<file path="src/rtl/reg_file_wb_arbiter.sv">
// Writeback arbiter for the shared reg_file write port, with a 32-entry
// pending-write scoreboard used by issue for operand hazard queries.
module reg_file_wb_arbiter #(
    parameter int unsigned XLEN       = 32,
    parameter int unsigned FIXED_PRIO = 0
) (
    input  logic            clk,
    input  logic            rst_n,
    input  logic            a_valid,
    output logic            a_ready,
    input  logic [4:0]      a_rd,
    input  logic [XLEN-1:0] a_data,
    input  logic            b_valid,
    output logic            b_ready,
    input  logic [4:0]      b_rd,
    input  logic [XLEN-1:0] b_data,
    input  logic            mark_en,
    input  logic [4:0]      mark_rd,
    input  logic [4:0]      q_rs1,
    input  logic [4:0]      q_rs2,
    output logic            q_rs1_busy,
    output logic            q_rs2_busy,
    output logic            rf_we,
    output logic [4:0]      rf_rd,
    output logic [XLEN-1:0] rf_rd_v,
    output logic [31:0]     pending,
    output logic            err
);
    localparam int unsigned NREG = 32;
    localparam logic [NREG-1:0] X0_MASK = NREG'(1);

    logic            last_b_q, last_b_d;
    logic            rf_we_q, rf_we_d;
    logic [4:0]      rf_rd_q, rf_rd_d;
    logic [XLEN-1:0] rf_rd_v_q, rf_rd_v_d;
    logic [NREG-1:0] pending_q, pending_d;
    logic            err_q, err_d;

    logic            grant_a, grant_b;
    logic            mark_ok;
    logic [NREG-1:0] clr_vec, set_vec;

    // Grant: a lone requester wins; on contention fixed priority or the source not served last.
    always_comb begin
        grant_a = 1'b0;
        grant_b = 1'b0;
        if (a_valid && b_valid) begin
            if ((FIXED_PRIO != 0) || last_b_q) begin
                grant_a = 1'b1;
            end else begin
                grant_b = 1'b1;
            end
        end else begin
            grant_a = a_valid;
            grant_b = b_valid;
        end
    end

    // Next-state for the write stage, pointer, scoreboard and error flag.
    always_comb begin
        last_b_d  = last_b_q;
        rf_we_d   = 1'b0;
        rf_rd_d   = rf_rd_q;
        rf_rd_v_d = rf_rd_v_q;
        clr_vec   = '0;
        set_vec   = '0;
        mark_ok   = mark_en && (mark_rd != 5'd0);

        if (grant_a) begin
            last_b_d  = 1'b0;
            rf_we_d   = (a_rd != 5'd0);
            rf_rd_d   = a_rd;
            rf_rd_v_d = a_data;
        end else if (grant_b) begin
            last_b_d  = 1'b1;
            rf_we_d   = (b_rd != 5'd0);
            rf_rd_d   = b_rd;
            rf_rd_v_d = b_data;
        end

        if (rf_we_q) begin
            clr_vec[rf_rd_q] = 1'b1;
        end
        if (mark_ok) begin
            set_vec[mark_rd] = 1'b1;
        end
        // Set after clear: a new producer owns the register even if the old one commits now.
        pending_d = ((pending_q & ~clr_vec) | set_vec) & ~X0_MASK;

        err_d = err_q
              | (mark_ok && pending_q[mark_rd] && !(rf_we_q && (rf_rd_q == mark_rd)))
              | (rf_we_q && !pending_q[rf_rd_q]);
    end

    always_ff @(posedge clk or negedge rst_n) begin
        if (!rst_n) begin
            last_b_q  <= 1'b1;
            rf_we_q   <= 1'b0;
            rf_rd_q   <= 5'd0;
            rf_rd_v_q <= '0;
            pending_q <= '0;
            err_q     <= 1'b0;
        end else begin
            last_b_q  <= last_b_d;
            rf_we_q   <= rf_we_d;
            rf_rd_q   <= rf_rd_d;
            rf_rd_v_q <= rf_rd_v_d;
            pending_q <= pending_d;
            err_q     <= err_d;
        end
    end

    assign a_ready    = grant_a;
    assign b_ready    = grant_b;
    assign rf_we      = rf_we_q;
    assign rf_rd      = rf_rd_q;
    assign rf_rd_v    = rf_rd_v_q;
    assign pending    = pending_q;
    assign err        = err_q;
    assign q_rs1_busy = pending_q[q_rs1];
    assign q_rs2_busy = pending_q[q_rs2];

endmodule

</file>
<file path="config.mk">
export PLATFORM = ihp-sg13g2
export DESIGN_NAME = reg_file_wb_arbiter
export DESIGN_NICKNAME = d
export VERILOG_FILES = /design/src/rtl/reg_file_wb_arbiter.sv
export SDC_FILE = /design/constraint.sdc
export NUM_CORES = 1
export LEC_CHECK = 0
export BUFFER_PORTS_ARGS = -buffer_cell sg13g2_buf_2
export CORE_MARGIN = 24
export CORE_UTILIZATION = 35
export CTS_BUF_LIST = sg13g2_buf_2
export DETAILED_ROUTE_END_ITERATION = 6
export PLACE_DENSITY = 0.64
export SKIP_CTS_REPAIR_TIMING = 1
export SLEW_MARGIN = 20
export SYNTH_ARGS = -nofsm -noshare
export SYNTH_HDL_FRONTEND = slang
export SYNTH_SLANG_ARGS = --single-unit
</file>
<file path="constraint.sdc">
create_clock -name clk -period 1.2 [get_ports clk]
set_input_delay 0.12 -clock clk [delete_from_list [all_inputs] [get_ports clk]]
set_output_delay 0.12 -clock clk [all_outputs]
set_load 0.02 [all_outputs]
</file>
<file path="ihp-sg13g2_excerpts/config.mk">
# Excerpt of ihp-sg13g2/config.mk
# A value set with ?= is a default, which the design's own settings replace.
export DONT_USE_CELLS += \
sg13g2_lgcp_1 \
sg13g2_sighold \
sg13g2_slgcp_1 \
sg13g2_dfrbp_2
export MIN_ROUTING_LAYER    ?= Metal2
export MAX_ROUTING_LAYER    ?= Metal5
</file>
<file path="ihp-sg13g2_excerpts/tech.lef">
# Excerpt of ihp-sg13g2/lef/sg13g2_tech.lef
LAYER Metal2
  TYPE ROUTING ;
  DIRECTION VERTICAL ;
  PITCH 0.48 ;
  WIDTH 0.20 ;
END Metal2
LAYER Metal3
  TYPE ROUTING ;
  DIRECTION HORIZONTAL ;
  PITCH 0.42 ;
  WIDTH 0.20 ;
END Metal3
LAYER Metal4
  TYPE ROUTING ;
  DIRECTION VERTICAL ;
  PITCH 0.48 ;
  WIDTH 0.20 ;
END Metal4
LAYER Metal5
  TYPE ROUTING ;
  DIRECTION HORIZONTAL ;
  PITCH 0.42 ;
  WIDTH 0.20 ;
END Metal5
# Excerpt of ihp-sg13g2/lef/sg13g2_stdcell.lef
SITE CoreSite
  CLASS CORE ;
  SIZE 0.48 BY 3.78 ;
END CoreSite
</file>
<file path="ihp-sg13g2_excerpts/setRC.tcl">
# Excerpt of ihp-sg13g2/setRC.tcl
# kohm/um and pF/um, for estimates until the routed wires are extracted.
set_layer_rc -layer Metal2 -resistance 2.53519E-03 -capacitance 1.69121E-04
set_layer_rc -layer Metal3 -resistance 1.54329E-03 -capacitance 1.82832E-04
set_layer_rc -layer Metal4 -resistance 6.31424E-04 -capacitance 1.66454E-04
set_layer_rc -layer Metal5 -resistance 6.84051E-04 -capacitance 8.57431E-05
set_wire_rc -signal -resistance 2.07259E-03 -capacitance 1.73072E-04
set_wire_rc -clock -resistance 2.48603E-03 -capacitance 1.44812E-04
</file>
<file path="ihp-sg13g2_excerpts/cells.lib">
/* An excerpt, not the whole library; the values are those that the flow read. Cells: for some kinds
   of gate, the type with the most instances after synthesis of the first run. It also covers part
   of the worst setup path after layout of the first run. Some of that path's arcs have their delay
   table, with only the index points near the path's slews and loads. Further tables are examples,
   with their first few index points only. Everything else is left out. */
/* ihp-sg13g2/lib/sg13g2_stdcell_typ_1p20V_25C.lib */
library (sg13g2_stdcell_typ_1p20V_25C) {
  delay_model : table_lookup;
  capacitive_load_unit (1,pf);
  leakage_power_unit : "1pW";
  time_unit : "1ns";
  voltage_unit : "1V";
  nom_temperature : 25;
  nom_voltage : 1.2;
  operating_conditions (sg13g2_stdcell_typ_1p20V_25C) {
    process : 1;
    temperature : 25;
    voltage : 1.2;
  }
  lu_table_template (TIMING_DELAY_7x7ds1) {
    variable_1 : input_net_transition;
    variable_2 : total_output_net_capacitance;
  }
  power_lut_template (passive_POWER_7x1ds1) {
    variable_1 : input_transition_time;
  }
  cell (sg13g2_a22oi_1) {
    area : 10.8486;
    cell_leakage_power : 138.865;
    pin (Y) {
      direction : "output";
      function : "!((A1*A2)+(B1*B2))";
    }
    pin (A1) {
      direction : "input";
      capacitance : 0.00310361;
    }
    pin (A2) {
      direction : "input";
      capacitance : 0.00309569;
    }
    pin (B1) {
      direction : "input";
      capacitance : 0.00303787;
    }
    pin (B2) {
      direction : "input";
      capacitance : 0.00301539;
    }
  }
  cell (sg13g2_buf_2) {
    area : 9.072;
    pin (X) {
      direction : "output";
      function : "A";
      timing () {
        related_pin : "A";
        timing_sense : positive_unate;
        timing_type : combinational;
        cell_fall (TIMING_DELAY_7x7ds1) {
          index_1 ("0.0186, 0.0966, 0.174");
          index_2 ("0.001, 0.0468");
          values ( \
            "0.0610477, 0.122568", \
            "0.0973287, 0.160149", \
            "0.121182, 0.185907" \
          );
        }
      }
    }
    pin (A) {
      direction : "input";
      capacitance : 0.00261926;
    }
  }
  cell (sg13g2_dfrbpq_1) {
    area : 48.9888;
    cell_leakage_power : 510.516;
    pin (Q) {
      direction : "output";
      function : "IQ";
    }
    pin (CLK) {
      direction : "input";
      capacitance : 0.00276968;
      internal_power () {
        rise_power (passive_POWER_7x1ds1) {
          index_1 ("0.0186, 0.0966, 0.174");
          values ( \
            "0.0110468, 0.0106605, 0.0106869" \
          );
        }
      }
    }
    pin (D) {
      direction : "input";
      capacitance : 0.00141962;
    }
    pin (RESET_B) {
      direction : "input";
      capacitance : 0.00508666;
    }
    ff (IQ,IQN) {
      clear : "RESET_B'";
      clocked_on : "CLK";
      next_state : "D";
    }
  }
  cell (sg13g2_dfrbpq_2) {
    area : 50.8032;
    pin (Q) {
      direction : "output";
      function : "IQ";
      timing () {
        related_pin : "CLK";
        timing_sense : non_unate;
        timing_type : rising_edge;
        cell_fall (TIMING_DELAY_7x7ds1) {
          index_1 ("0.0186, 0.0966");
          index_2 ("0.001, 0.0468");
          values ( \
            "0.166796, 0.229169", \
            "0.204373, 0.266674" \
          );
        }
      }
    }
    pin (CLK) {
      direction : "input";
      capacitance : 0.00277906;
    }
    pin (D) {
      direction : "input";
      capacitance : 0.00142328;
    }
    pin (RESET_B) {
      direction : "input";
      capacitance : 0.00513072;
    }
    ff (IQ,IQN) {
      clear : "RESET_B'";
      clocked_on : "CLK";
      next_state : "D";
    }
  }
  cell (sg13g2_mux2_1) {
    area : 18.144;
    cell_leakage_power : 246.339;
    pin (X) {
      direction : "output";
      function : "(!S*A0)+(S*A1)";
      timing () {
        related_pin : "A0";
        timing_sense : positive_unate;
        timing_type : combinational;
        cell_fall (TIMING_DELAY_7x7ds1) {
          index_1 ("0.0186, 0.0966");
          index_2 ("0.001, 0.0234");
          values ( \
            "0.0971854, 0.171616", \
            "0.128783, 0.204304" \
          );
        }
      }
    }
    pin (A0) {
      direction : "input";
      capacitance : 0.00278055;
    }
    pin (A1) {
      direction : "input";
      capacitance : 0.00288461;
    }
    pin (S) {
      direction : "input";
      capacitance : 0.00505031;
    }
  }
  cell (sg13g2_mux4_1) {
    area : 38.1024;
    pin (X) {
      direction : "output";
      function : "(A0*(!S0*!S1))+(A1*(S0*!S1))+(A2*(!S0*S1))+(A3*(S0*S1))";
      timing () {
        related_pin : "A2";
        timing_sense : positive_unate;
        timing_type : combinational;
        cell_fall (TIMING_DELAY_7x7ds1) {
          index_1 ("0.0186, 0.0966");
          index_2 ("0.001, 0.0234");
          values ( \
            "0.169884, 0.250933", \
            "0.201829, 0.282889" \
          );
        }
      }
    }
    pin (A0) {
      direction : "input";
      capacitance : 0.0027824;
    }
    pin (A1) {
      direction : "input";
      capacitance : 0.00275974;
    }
    pin (A2) {
      direction : "input";
      capacitance : 0.00278105;
    }
    pin (A3) {
      direction : "input";
      capacitance : 0.00284281;
    }
    pin (S0) {
      direction : "input";
      capacitance : 0.00824878;
    }
    pin (S1) {
      direction : "input";
      capacitance : 0.00501805;
    }
  }
  cell (sg13g2_nand2_1) {
    area : 7.2576;
    cell_leakage_power : 81.2456;
    pin (Y) {
      direction : "output";
      function : "!(A*B)";
    }
    pin (A) {
      direction : "input";
      capacitance : 0.00288593;
    }
    pin (B) {
      direction : "input";
      capacitance : 0.00297812;
    }
  }
  cell (sg13g2_o21ai_1) {
    area : 9.072;
    cell_leakage_power : 126.64;
    pin (Y) {
      direction : "output";
      function : "!((A1+A2)*B1)";
    }
    pin (A1) {
      direction : "input";
      capacitance : 0.00337155;
    }
    pin (A2) {
      direction : "input";
      capacitance : 0.0033406;
    }
    pin (B1) {
      direction : "input";
      capacitance : 0.00320963;
    }
  }
}
</file>
### After elaboration in Yosys (flattened, before gate mapping)

Cells that the tools add are included.

| storage, ports and cells | value |
|---|---|
| bits of input ports | 94 |
| ROM bits | 0 |
| register bits after elaboration | 71 |
| bits in latches | 0 |
| memories | 0 |
| output and inout bits | 75 |
| word-level logic and storage cells | 58 |
| bits in writable memories | 0 |

| cells by class | value |
|---|---|
| shift-type cells | 0 |
| multipliers | 0 |
| bitwise logic cells | 5 |
| order comparisons | 6 |
| eq/ne operators | 1 |
| multiplexer cells | 26 |
| add/sub/neg operators | 0 |
| div/mod/pow operators | 0 |
| reductions and logical operators | 14 |

Operators by type and width:

| cell | count |
|---|---|
| two-way mux 32 bit | 4 |
| bitwise AND 32 bit | 1 |
| inverter 32 bit | 1 |
| bitwise OR 32 bit | 1 |
| < comparator 5 x 6 -> 1 bit, second input constant | 4 |
| binary-select mux 1 bit (select 5 bit) | 4 |
| nonzero test 5 bit | 3 |
| two-way mux 1 bit | 14 |
| demux 1 bit (select 5 bit) | 2 |
| greater-or-equal comparator 5 x 1 -> 1 bit, second input constant | 2 |
| two-way mux 5 bit | 2 |
| logical AND 1 bit | 8 |
| equality test 5 bit | 1 |
| zero test 1 bit | 2 |
| bitwise OR 1 bit | 2 |
| nonzero test 2 bit | 1 |

### Longest topological paths before layout

Gate-level depths: netlist of the first run.

| logic depth | value |
|---|---|
| depth in word-level cells | 8 |
| depth in mapped cells | 8 |
| gate-level depth less buffers | 6 |

### Worst setup path after synthesis of the first run

OpenSTA, ideal clock, no wires.

| path | value |
|---|---|
| path kind | reg2reg |
| start | register rf_rd_q[0] (netlist: rf_rd[0]) |
| end | register err_q (netlist: err) |
| setup time | 0.119 ns |
| path buffers | 2 |
| arrival time | 0.996 ns |
| data required time | 1.081 ns |
| stages on the path, launching flop included | 8 |
| setup slack | 0.085 ns |
| clock period less this slack | 1.115 ns |
| cells stage by stage | dfrbpq_1 -> buf_4 -> buf_8 -> mux4_1 -> nand2b_1 -> o21ai_1 -> or4_1 -> nand3b_1 |

| on the way | value |
|---|---|
| cells in the longest elaborated chain, start to end | 6 |
| elaborated cells between the ends (all ways) | 10 |
| classes of those cells | eq/ne: 1; mux: 2; bitwise: 2; reduce/logical: 5 |

RTL lines:

| element | line | text |
|---|---|---|
| from (decl) | 34 | `logic [4:0] rf_rd_q, rf_rd_d;` |
| from (signal assigned) | 106 | `rf_rd_q <= rf_rd_d;` |
| branches (longest 5 deep; another with binary-select mux 1 bit (select 5 bit)) | -- |  |
| bitwise OR 1 bit (*) | 92 | `\| (rf_we_q && !pending_q[rf_rd_q]);` |
| net err_d | 37 | `logic err_q, err_d;` |
| to (signal assigned) | 109 | `err_q <= err_d;` |
| to (decl) | 37 |  |

Mark *: on every way through the listed nets, which the timed path passes. The select of a mux whose other input is x is not followed.
A chain may end at the register's enable or synchronous reset.

### Final worst setup path of the first run

| path | value |
|---|---|
| start | register pending_q[12] (netlist: pending[12]) |
| end | output q_rs2_busy |

| on the way | value |
|---|---|
| cells in the longest elaborated chain, start to end | 2 |

RTL lines:

| element | line | text |
|---|---|---|
| from (decl) | 36 | `logic [NREG-1:0] pending_q, pending_d;` |
| from (signal assigned) | 108 | `pending_q <= pending_d;` |
| binary-select mux 1 bit (select 5 bit) | 121 | `assign q_rs2_busy = pending_q[q_rs2];` |
| two-way mux 1 bit (implied by the code) | 121 |  |
| to (decl) | 22 | `output logic q_rs2_busy,` |

No other way between the ends. The select of a mux whose other input is x is not followed.

### Use of the excerpt's cells after synthesis of the first run

Cells by type:

| library cell | count | area of all instances (um2) |
|---|---|---|
| o21ai_1 | 75 | 680.4 |
| dfrbpq_1 | 71 | 3,478.2 |
| mux2_1 | 46 | 834.6 |
| nand2_1 | 46 | 333.8 |
| a22oi_1 | 34 | 368.9 |
| mux4_1 | 28 | 1,066.9 |
| buf_2 | 18 | 163.3 |
| other types (25) | 155 | 1,618.4 |
| total | 473 | 8,544.5 |

### Cell delays on the worst setup path of the routed design of the first run

With extracted wires. A load is pins plus wire; the timer also models wire resistance, so a delay can differ from the table's value at that load.

| start of the path | value |
|---|---|
| path kind | reg2out |
| clock arrival at the launching flip-flop | 0.3296 ns |

Arcs:

| library cell | pins | edges | wire delay to the input (ns) | slew at the input (ns) | fanout | load (pF) | cell delay (ns) |
|---|---|---|---|---|---|---|---|
| dfrbpq_2 | CLK->Q | rise->fall | 0.0000 | 0.0679 | 6 | 0.0378 | 0.2397 |
| mux4_1 | A2->X | fall->fall | 0.0015 | 0.0708 | 1 | 0.0041 | 0.2025 |
| mux4_1 | A2->X | fall->fall | 0.0000 | 0.0420 | 1 | 0.0080 | 0.2046 |
| mux2_1 | A0->X | fall->fall | 0.0001 | 0.0527 | 1 | 0.0033 | 0.1186 |
| buf_2 | A->X | fall->fall | 0.0000 | 0.0361 | 1 | 0.0263 | 0.1030 |

| end of the path | value |
|---|---|
| arrival time | 1.2001 ns |
| data required time | 1.0800 ns |
| setup slack | -0.1201 ns |

==> impl_metrics.toml, run 1 <==
[critical_path]
ff2ff_setup_slack_ns = 0.10
cp.required_ns = 1.08
reg2regPathDepth = 5
timing.critical_path.buf_inv = 1
path_delay_family = "multiplexers"
setup.worst_path.end_class = "primary output"
cp_common_cell = "sg13g2_mux4_1"
path_cells = "mux4_1 > mux4_1 > mux2_1 > buf_2"
path_class = "reg -> out"
rr_endpoint = "pending[7]$_DFF_PN0_"
critPathArrivalTime_ns = 1.20
reg2reg_from = "rf_rd[1]$_DFFE_PN0P_"
cp-start-kind = "flip-flop"
crit_path_top_delay_cell = "sg13g2_dfrbpq_2"
crit_path_max_fanout = 6
timing.critical_path.slowest_cell_delay_ns = 0.24

[synth]
postSynthCellCount = 473
syn_area_um2 = 8550
post_synth.cell_area_avg_um2 = 18.1
netlist_top_cells_area = "sg13g2_dfrbpq_1 41%, sg13g2_mux4_1 12%, sg13g2_mux2_1 9.8%"
synth_comb_area_leader = "multiplexers"
yosys_register_bits = 71
cell_taking_the_most_area_after_synthesis = "sg13g2_dfrbpq_1"
synth_xor_area_share_pct = 0.849
synthesis.yosys.warnings = 1
synth_seq_area_share_pct = 40.7
mappedNetlistNets = 567
synth_simple_gate_area_share_pct = 14.7
synth-compound-area-share_pct = 14.2
netlist.area_leader.share_pct = 40.7
share_of_cell_area_taken_by_muxes_after_synthesis_pct = 22.3
ys_types = 32

[place]
dpl_worst_slack_ns = 0.0703
routabilityCongestion = 0.599
estimated_wirelength_of_the_detail_placed_design_um = 19800
portBuffers = 167

[final_layout]
num_antenna_cells = 0
area.growth.synth_to_final_pct = 39.2
layout.cells.most_common_list = "191 x sg13g2_buf_2, 90 x sg13g2_buf_1, 76 x sg13g2_dlygate4sd3_1, 75 x sg13g2_o21ai_1"
post_route_cells_drive_above_1_share_pct = 29.9
final_net_count = 884
final_common_cell = "sg13g2_buf_2"

[pwr]
p_sw_share_pct = 31.7
power_density_nw_per_um2 = 745
vdd_drop_max_mv = 7.29
power.sequential.fraction_pct = 54.2
combPwrFrac_pct = 36.3
power.total_mw = 8.86
power.internal_mw = 6.05
clock_power_share_pct = 9.4
p_leak_nw = 824
power_switching_mw = 2.81

[clock_network]
clock_sink_count = 71
cts_htree_levels = 4
numCtsBuffers = 17
cts_tree = "done"
clockBufferDepth = 2
clock-root-buffer = "sg13g2_buf_2"
clk_pin_slew_ns = 0.07
worstSkewPairLatency_ns = 0.33

[timing]
grt_setup_unrepaired = "yes"
final.setup.worst_slack_ns = -0.120
max_fanout_violation_count = 1
hold_viol = 0
final.period_utilization_pct = 110
total_setup_violations_reported_at_the_end_of_the_flow = 2
fmax_mhz = 758
worst_clock_skew_ns = 0.0175
final-max-slew-violation-count = 0
holdWs_ns = 0.0966
timing_worst_slew_pin_value_ns = 0.299
setup_total_negative_slack_ns = -0.224
finalWorstPathRequiredPeriod_ns = 1.32
relSlewSlack_pct = 88.1

[hold_path]
hold_path_end = "pending[20]$_DFF_PN0_"
timing.hold.worst.start = "mark_en"
timing.hold.worst_path_depth = 3
worstHoldPathType = "in -> reg"

[floorplanning]
die_area_um2 = 41700
ioPinCount = 169
initial_core_util_pct = 36.2
core.rowCount = 40
tap-cell-count = 0
chipHeight_um = 204
chipWidth_um = 204
placeableCoreArea_um2 = 23600

[drt]
drt_pre_antenna_iters = 5
dr.max_layer_used = "Metal5"
routed_wirelength_um = 27900
routedLengthmetal2_um = 12900
detail_route.iter0.violations = 431
post_detailed_route_drc_marker_count = 0
routed-wl-metal4_um = 1610
viasPerCell = 6.63
route.vias.total = 5281
ant_nets = 0
detailroute.wirelength.metal3_um = 13300
post_drt_wl_per_cell_um = 35.0

[status]
run_status = "complete, but fails checks"
violations = "max-fanout violations, negative setup slack"

[run]
cap_violations = 0

[global_route]
antenna_found_initial = 0
via_count_of_the_first_global_routing_pass = 4921
wire_length_of_the_first_global_routing_pass_um = 36000
maximum_number_of_pins_on_one_net_before_global_route_repair = 17
grt.total_usage_pct = 7.60
grt_ovf = 0
[synth_stat cells, drive strengths merged]
master and n:
a21o 1, a21oi 4, a221oi 8, a22oi 34
and2 3, and3 1, buf 49, dfrbpq 71
inv 8, mux2 46, mux4 28, nand2 48
nand2b 14, nand3 45, nand3b 3, nand4 3
nor2 9, nor2b 10, nor4 1, o21ai 75
or2 2, or3 1, or4 3, tielo 1
xnor2 1, xor2 4
[cells by family after synthesis]
kind of cell,after synthesis
flops,71
simple gates,143
buf+inv,57
xor+xnor,5
other cells,1
mux,74
compound gates,122
[final cells by class]
| class | instances | area, µm² |
|---|---|---|
| inverters | 8 | 43.5 |
| clock inverters | 9 | 49.0 |
| repair buffers | 347 | 3650 |
| fillers | 1324 | 11700 |
| clock buffers | 17 | 154 |
| multi-input cells | 344 | 4450 |
| flip-flops and latches | 71 | 3540 |
| tie cells | 1 | 7.26 |
[worst max-delay path by stage]
| stage | from | end | slack, ns | cells after the start |
|---|---|---|---|---|
| final | pending[12]$_DFF_PN0_ | q_rs2_busy | -0.12 | 4 |
| after global routing | pending[12]$_DFF_PN0_ | q_rs2_busy | -0.21 | 4 |
| after CTS | pending[30]$_DFF_PN0_ | q_rs2_busy | -0.18 | 4 |
| after detailed placement | mark_rd[0] | err$_DFF_PN0_ | 0.07 | 8 |
| after global placement | mark_rd[0] | err$_DFF_PN0_ | 0.07 | 8 |
| after floorplan | rf_rd[0]$_DFFE_PN0P_ | err$_DFF_PN0_ | 0.08 | 7 |
[per-layer routing]
layer | track usage [%] | up-vias
Metal5 | 0 | -
Metal4 | 0.189 | 7
Metal3 | 14.2 | 248
Metal2 | 16.1 | 2552
Metal1 | - | 2474
[through the flow]
| stage | instances | cell area (µm²) | util, % |
|---|---|---|---|
| 2_1_floorplan | 473 | 8550 | - |
| 3_3_place_gp | 667 | 10100 | 42.8 |
| 3_5_place_dp | 667 | 10100 | 42.8 |
| 4_1_cts | 693 | 10300 | 43.7 |
| 5_1_grt | 797 | 11900 | 50.4 |
| 6_report | 797 | 11900 | 50.4 |
[power groups by stage]
stage                     registers [mW]  logic [mW]  clock network (mW)
final                               4.80        3.22               0.835
after global routing                4.87        3.45               0.955
after CTS                           4.73        2.73               0.856
after detailed placement            4.77        2.72                   0
after global placement              4.76        2.67                   0
after floorplan                     4.80        1.41                   0
[worst reg2reg max path, stage by stage, from the launching register on]
cell	delay, ns
sg13g2_dfrbpq_1	0.31
sg13g2_buf_2	0.19
sg13g2_nand3_1	0.13
sg13g2_buf_1	0.14
sg13g2_o21ai_1	0.15
sg13g2_o21ai_1	0.07
[sequential cells by signal, indices dropped and copies added (netlist names)]
signal,count
last_b_q,1
rf_rd,5
err,1
rf_rd_v,32
rf_we,1
pending,31
(Power assumes the default switching activity.)
==> run 2: changes to the inputs <==
--- a/config.mk
+++ b/config.mk
@@ -10,9 +10,10 @@
 export CORE_UTILIZATION = 35
 export CTS_BUF_LIST = sg13g2_buf_2
 export DETAILED_ROUTE_END_ITERATION = 6
+export GPL_TIMING_DRIVEN = 0
 export PLACE_DENSITY = 0.64
 export SKIP_CTS_REPAIR_TIMING = 1
-export SLEW_MARGIN = 20
+export SLEW_MARGIN = 15
 export SYNTH_ARGS = -nofsm -noshare
 export SYNTH_HDL_FRONTEND = slang
 export SYNTH_SLANG_ARGS = --single-unit
==> run 2 against run 1 <==
  * The run still ends with max-fanout violations, negative setup slack unresolved
  * Fmax shrank 1.8%
  * Non-clock buffer count decreased by 1
  * Setup slack got worse by 0.025 ns
  * Cell count down 0.13%
  * Clock-buffer cell count unchanged
  * Clock skew is essentially flat
  * Total power about the same
  * Core utilization up 0.78 points
  * Highest routed layer is now Metal4
  * Clock power rose by 3.2%
  * Design area increased by 1.5%
==> impl_metrics.toml, run 2 (synthesis gave the netlist of run 1 again) <==
[clock_network]
clk_pin_slew_ns = 0.06
worstSkewPairLatency_ns = 0.34
numCtsBuffers = 17
clock-root-buffer = "sg13g2_buf_2"
cts_htree_levels = 4
cts_tree = "done"
clockBufferDepth = 2
clock_sink_count = 71

[final_layout]
layout.cells.most_common_list = "197 x sg13g2_buf_2, 75 x sg13g2_o21ai_1, 75 x sg13g2_dlygate4sd3_1, 70 x sg13g2_buf_1"
post_route_cells_drive_above_1_share_pct = 32.3
area.growth.synth_to_final_pct = 41.3
post-route-cell-area_um2 = 12100
final_common_cell = "sg13g2_buf_2"
final_net_count = 883
max_reg_flops = 32
num_antenna_cells = 0

[hold_path]
hold_path_end = "last_b_q$_DFFE_PN1P_"
worstHoldPathType = "in -> reg"
timing.hold.worst.start = "b_valid"
timing.hold.worst_path_depth = 4

[global_route]
grt_ovf = 0
via_count_of_the_first_global_routing_pass = 4879
wire_length_of_the_first_global_routing_pass_um = 38000
grt.total_usage_pct = 8.13
maximum_number_of_pins_on_one_net_before_global_route_repair = 17
antenna_found_initial = 0

[critical_path]
cp.required_ns = 1.08
path_cells = "buf_2 > buf_1 > mux2_1 > nand2_1 > o21ai_1 > mux4_1 > mux2_1 > buf_2"
ff2ff_setup_slack_ns = 0.05
reg2reg_from = "rf_rd[1]$_DFFE_PN0P_"
path_class = "in -> out"
critPathArrivalTime_ns = 1.22
crit_path_max_fanout = 8
crit_path_top_delay_cell = "sg13g2_buf_1"
rr_endpoint = "pending[4]$_DFF_PN0_"
timing.critical_path.slowest_cell_delay_ns = 0.28
setup.worst_path.end_class = "primary output"
cp-start-kind = "input port"
reg2regPathDepth = 8

[drt]
drt_pre_antenna_iters = 4
route.vias.total = 5291
post_drt_wl_per_cell_um = 36.7
routed_wirelength_um = 29200
ant_nets = 0
post_detailed_route_drc_marker_count = 0
viasPerCell = 6.65
detail_route.iter0.violations = 324

[timing]
grt_setup_unrepaired = "yes"
hold_viol = 0
final.period_utilization_pct = 112
timing_worst_slew_pin_value_ns = 0.346
final-max-slew-violation-count = 0
worst_clock_skew_ns = 0.0177
finalWorstPathRequiredPeriod_ns = 1.34
total_setup_violations_reported_at_the_end_of_the_flow = 3
final.setup.worst_slack_ns = -0.145
relSlewSlack_pct = 86.2
max_fanout_violation_count = 1
fmax_mhz = 744
holdWs_ns = 0.0660

[status]
run_status = "complete, but fails checks"
violations = "max-fanout violations, negative setup slack"

[floorplanning]
placeableCoreArea_um2 = 23600
initial_core_util_pct = 36.2
chipWidth_um = 204
core.rowCount = 40
ioPinCount = 169
die_area_um2 = 41700
chipHeight_um = 204
tap-cell-count = 0

[place]
placed_cell_area_um2 = 10300
routabilityCongestion = 0.601
portBuffers = 158
dpl_worst_slack_ns = -0.363
estimated_wirelength_of_the_detail_placed_design_um = 21000

[pwr]
vdd_drop_max_mv = 5.87
power_density_nw_per_um2 = 733
p_leak_nw = 824

[run]
cap_violations = 0
[run 2: changes by cell type in the layout (fill, tap and decap cells not counted), moves of 3 or more]
cell / change
sg13g2_dfrbpq_2: -3
sg13g2_buf_1: -20
sg13g2_buf_2: +6
sg13g2_buf_4: +8
sg13g2_buf_8: +5
sg13g2_dfrbpq_1: +3
[run 2: how the worst max path moves through the flow]
stage / startpoint / end / slack [ns] / cells past startpoint
floorplan: rf_rd[0]$_DFFE_PN0P_ / err$_DFF_PN0_ / 0.08 / 7
global placement: rst_n / pending[16]$_DFF_PN0_ / -0.06 / 1
detailed placement: b_valid / rf_rd_v[22]$_DFFE_PN0P_ / -0.36 / 9
CTS: last_b_q$_DFFE_PN1P_ / a_ready / -0.29 / 7
global route: pending[29]$_DFF_PN0_ / q_rs2_busy / -0.22 / 4
finish: q_rs1[0] / q_rs1_busy / -0.14 / 8
[run 2: critical path: cells and delay by family]
kind / cells / cell delay (ns)
mux: 3 / 0.54
buf+inv: 3 / 0.45
compound gates: 1 / 0.06
simple gates: 1 / 0.05
[run 2: layer usage]
metal | track usage, % | vias to the layer above | wire (µm)
Metal2 | 17.4 | 2596 | 13700
Metal5 | 0 | - | 0
Metal3 | 15.2 | 220 | 14200
Metal1 | - | 2475 | -
Metal4 | 0.137 | 0 | 1310
[run 2: metrics by stage]
step                std cells  utilization [%]  TNS [ns]  total power, mW
finish                    796             51.2    -0.348             8.85
floorplan                 473                -         0             6.21
CTS                       701             44.5     -4.13             8.40
global route              796             51.2    -0.634             9.25
global placement          631             42.3     -2.21             7.41
detailed placement        675             43.7     -6.52             7.55
[run 2: where the power goes]
part / internal (mW) / switching, mW
combinational: 1.65 / 1.57
sequential: 4.09 / 0.682
clock: 0.298 / 0.563
total: 6.03 / 2.82
[run 2: final cells by class]
| class | instances | area (µm²) |
|---|---|---|
| fill | 1306 | 11500 |
| multi-input combinational | 344 | 4470 |
| sequential | 71 | 3530 |
| timing repair buffer | 297 | 3220 |
| buffer | 49 | 606 |
| clock buffer | 17 | 154 |
| clock inverter | 9 | 49.0 |
| inverter | 8 | 43.5 |
| tie | 1 | 7.26 |
==> run 3: changes to the inputs <==
--- a/config.mk
+++ b/config.mk
@@ -11,7 +11,7 @@
 export CTS_BUF_LIST = sg13g2_buf_2
 export DETAILED_ROUTE_END_ITERATION = 6
 export GPL_TIMING_DRIVEN = 0
-export PLACE_DENSITY = 0.64
+export PLACE_DENSITY = 0.59
 export SKIP_CTS_REPAIR_TIMING = 1
 export SLEW_MARGIN = 15
 export SYNTH_ARGS = -nofsm -noshare
==> run 3 against run 2 <==
  * The flow still finishes with violations (max-fanout violations, negative setup slack)
  * Register-to-register slack improved by 0.02 ns
  * Setup slack improved by 0.0082 ns
  * Sequential share of layout area decreased by 0.42 points
  * Non-clock buffer count increased by 25
  * First-iteration DRC count increased by 0.93%
  * Global-route usage about the same
  * Flip-flop and latch count unchanged
  * Largest cell class unchanged
==> impl_metrics.toml, run 3 (synthesis gave the netlist of run 1 again) <==
[status]
run_status = "complete, but fails checks"
violations = "max-fanout violations, negative setup slack"

[drt]
routedLengthmetal2_um = 13900
detail_route.iter0.violations = 327
routed_wirelength_um = 28700
viasPerCell = 6.42
ant_nets = 0
drt_pre_antenna_iters = 4
route.vias.total = 5270
routed-wl-metal4_um = 1350
post_detailed_route_drc_marker_count = 0
detailroute.wirelength.metal3_um = 13400
post_drt_wl_per_cell_um = 34.9

[floorplanning]
tap-cell-count = 0
die_area_um2 = 41700
core.rowCount = 40
initial_core_util_pct = 36.2
chipHeight_um = 204
placeableCoreArea_um2 = 23600
chipWidth_um = 204
ioPinCount = 169

[final_layout]
fillerInstances = 1324
final_common_cell = "sg13g2_buf_2"
max_reg_flops = 32
area.growth.synth_to_final_pct = 43.6
multiInputGateArea_um2 = 4450
post_route_cells_drive_above_1_share_pct = 31.2
num_antenna_cells = 0
post-route-cell-area_um2 = 12300
final_net_count = 908
layout.cells.most_common_list = "191 x sg13g2_buf_2, 97 x sg13g2_buf_1, 76 x sg13g2_dlygate4sd3_1, 75 x sg13g2_o21ai_1"
sequential_cell_area_um2 = 3540

[timing]
worst_clock_skew_ns = 0.0200
grt_setup_unrepaired = "yes"
final.period_utilization_pct = 111
fmax_mhz = 748
holdWs_ns = 0.0676
total_setup_violations_reported_at_the_end_of_the_flow = 2
relSlewSlack_pct = 86.6
final-max-slew-violation-count = 0
final.setup.worst_slack_ns = -0.136
timing_worst_slew_pin_value_ns = 0.337
hold_viol = 0
max_fanout_violation_count = 1
finalWorstPathRequiredPeriod_ns = 1.34

[global_route]
grt.total_usage_pct = 8.14
via_count_of_the_first_global_routing_pass = 4827
antenna_found_initial = 0
maximum_number_of_pins_on_one_net_before_global_route_repair = 17
grt_ovf = 0
wire_length_of_the_first_global_routing_pass_um = 37900

[pwr]
power_switching_mw = 2.87
power.sequential.fraction_pct = 52.2
vdd_drop_max_mv = 11.4
power_density_nw_per_um2 = 736
power.internal_mw = 6.16
p_leak_nw = 804
p_sw_share_pct = 31.8
combPwrFrac_pct = 38.3
clock_power_share_pct = 9.6

[place]
portBuffers = 158
routabilityCongestion = 0.594
dpl_worst_slack_ns = -0.388
estimated_wirelength_of_the_detail_placed_design_um = 20700
placed_cell_area_um2 = 10300

[critical_path]
reg2regPathDepth = 8
cp-start-kind = "input port"
critical_path.endpoint = "q_rs1_busy"
path_class = "in -> out"
rr_endpoint = "err$_DFF_PN0_"
cp.required_ns = 1.08
critPathArrivalTime_ns = 1.22
crit_path_max_fanout = 8
setup.worst_path.end_class = "primary output"
reg2reg_from = "rf_rd[2]$_DFFE_PN0P_"
ff2ff_setup_slack_ns = 0.07
timing_startpoint_of_the_critical_path = "q_rs1[0]"

[clock_network]
clock_sink_count = 71
worstSkewPairLatency_ns = 0.35
clock-root-buffer = "sg13g2_buf_2"
numCtsBuffers = 17
cts_tree = "done"
clockBufferDepth = 2
clk_pin_slew_ns = 0.08
cts_htree_levels = 4

[run]
cap_violations = 0

[hold_path]
timing.hold.worst.start = "mark_en"
worstHoldPathType = "in -> reg"
run 3: worst min path at each step:
stage                              end  slack (ns)  cells after the start
2_1_floorplan            err$_DFF_PN0_        0.22                      0
3_3_place_gp   rf_rd_v[28]$_DFFE_PN0P_        0.29                      3
3_5_place_dp             err$_DFF_PN0_        0.30                      1
4_1_cts        rf_rd_v[27]$_DFFE_PN0P_       -0.07                      3
5_1_grt           pending[4]$_DFF_PN0_        0.03                      3
6_report         pending[20]$_DFF_PN0_        0.07                      3
run 3: power by group through the flow:
| stage | sequential, mW | combinational, mW | clock [mW] |
|---|---|---|---|
| 6_report | 4.71 | 3.46 | 0.865 |
| 5_1_grt | 4.77 | 3.71 | 0.973 |
| 4_1_cts | 4.71 | 2.81 | 0.888 |
| 3_5_place_dp | 4.75 | 2.80 | 0 |
| 3_3_place_gp | 4.71 | 2.72 | 0 |
| 2_1_floorplan | 4.80 | 1.41 | 0 |
run 3: worst max-delay path: stages:
cell and delay [ns]:
sg13g2_buf_2 0.07, sg13g2_buf_1 0.29, sg13g2_mux2_1 0.23, sg13g2_nand2_1 0.05, sg13g2_o21ai_1 0.05, sg13g2_mux4_1 0.19
sg13g2_mux2_1 0.11, sg13g2_buf_2 0.10
run 3: per-stage QoR:
step	instances	power (mW)	setup TNS (ns)	utilization, %
3_3_place_gp	631	7.42	-2.75	42.3
3_5_place_dp	675	7.56	-6.56	43.7
6_report	821	9.04	-0.262	52.0
4_1_cts	701	8.41	-4.59	44.5
5_1_grt	821	9.45	-0.445	52.0
2_1_floorplan	473	6.21	0	-
run 3: layer usage:
metal	up-vias	track usage [%]	share of wire [%]
Metal5	-	0	0.17
Metal4	4	0.0316	4.7
Metal3	228	14.6	47
Metal2	2508	18.3	48
Metal1	2530	-	-
run 3: area by class of cell:
class / instances / area share, %
multi-input combinational: 344 / 36.3
sequential: 71 / 28.8
timing repair buffer: 323 / 27.8
buffer: 48 / 5.03
clock buffer: 17 / 1.26
clock inverter: 9 / 0.399
inverter: 8 / 0.355
tie: 1 / 0.0591
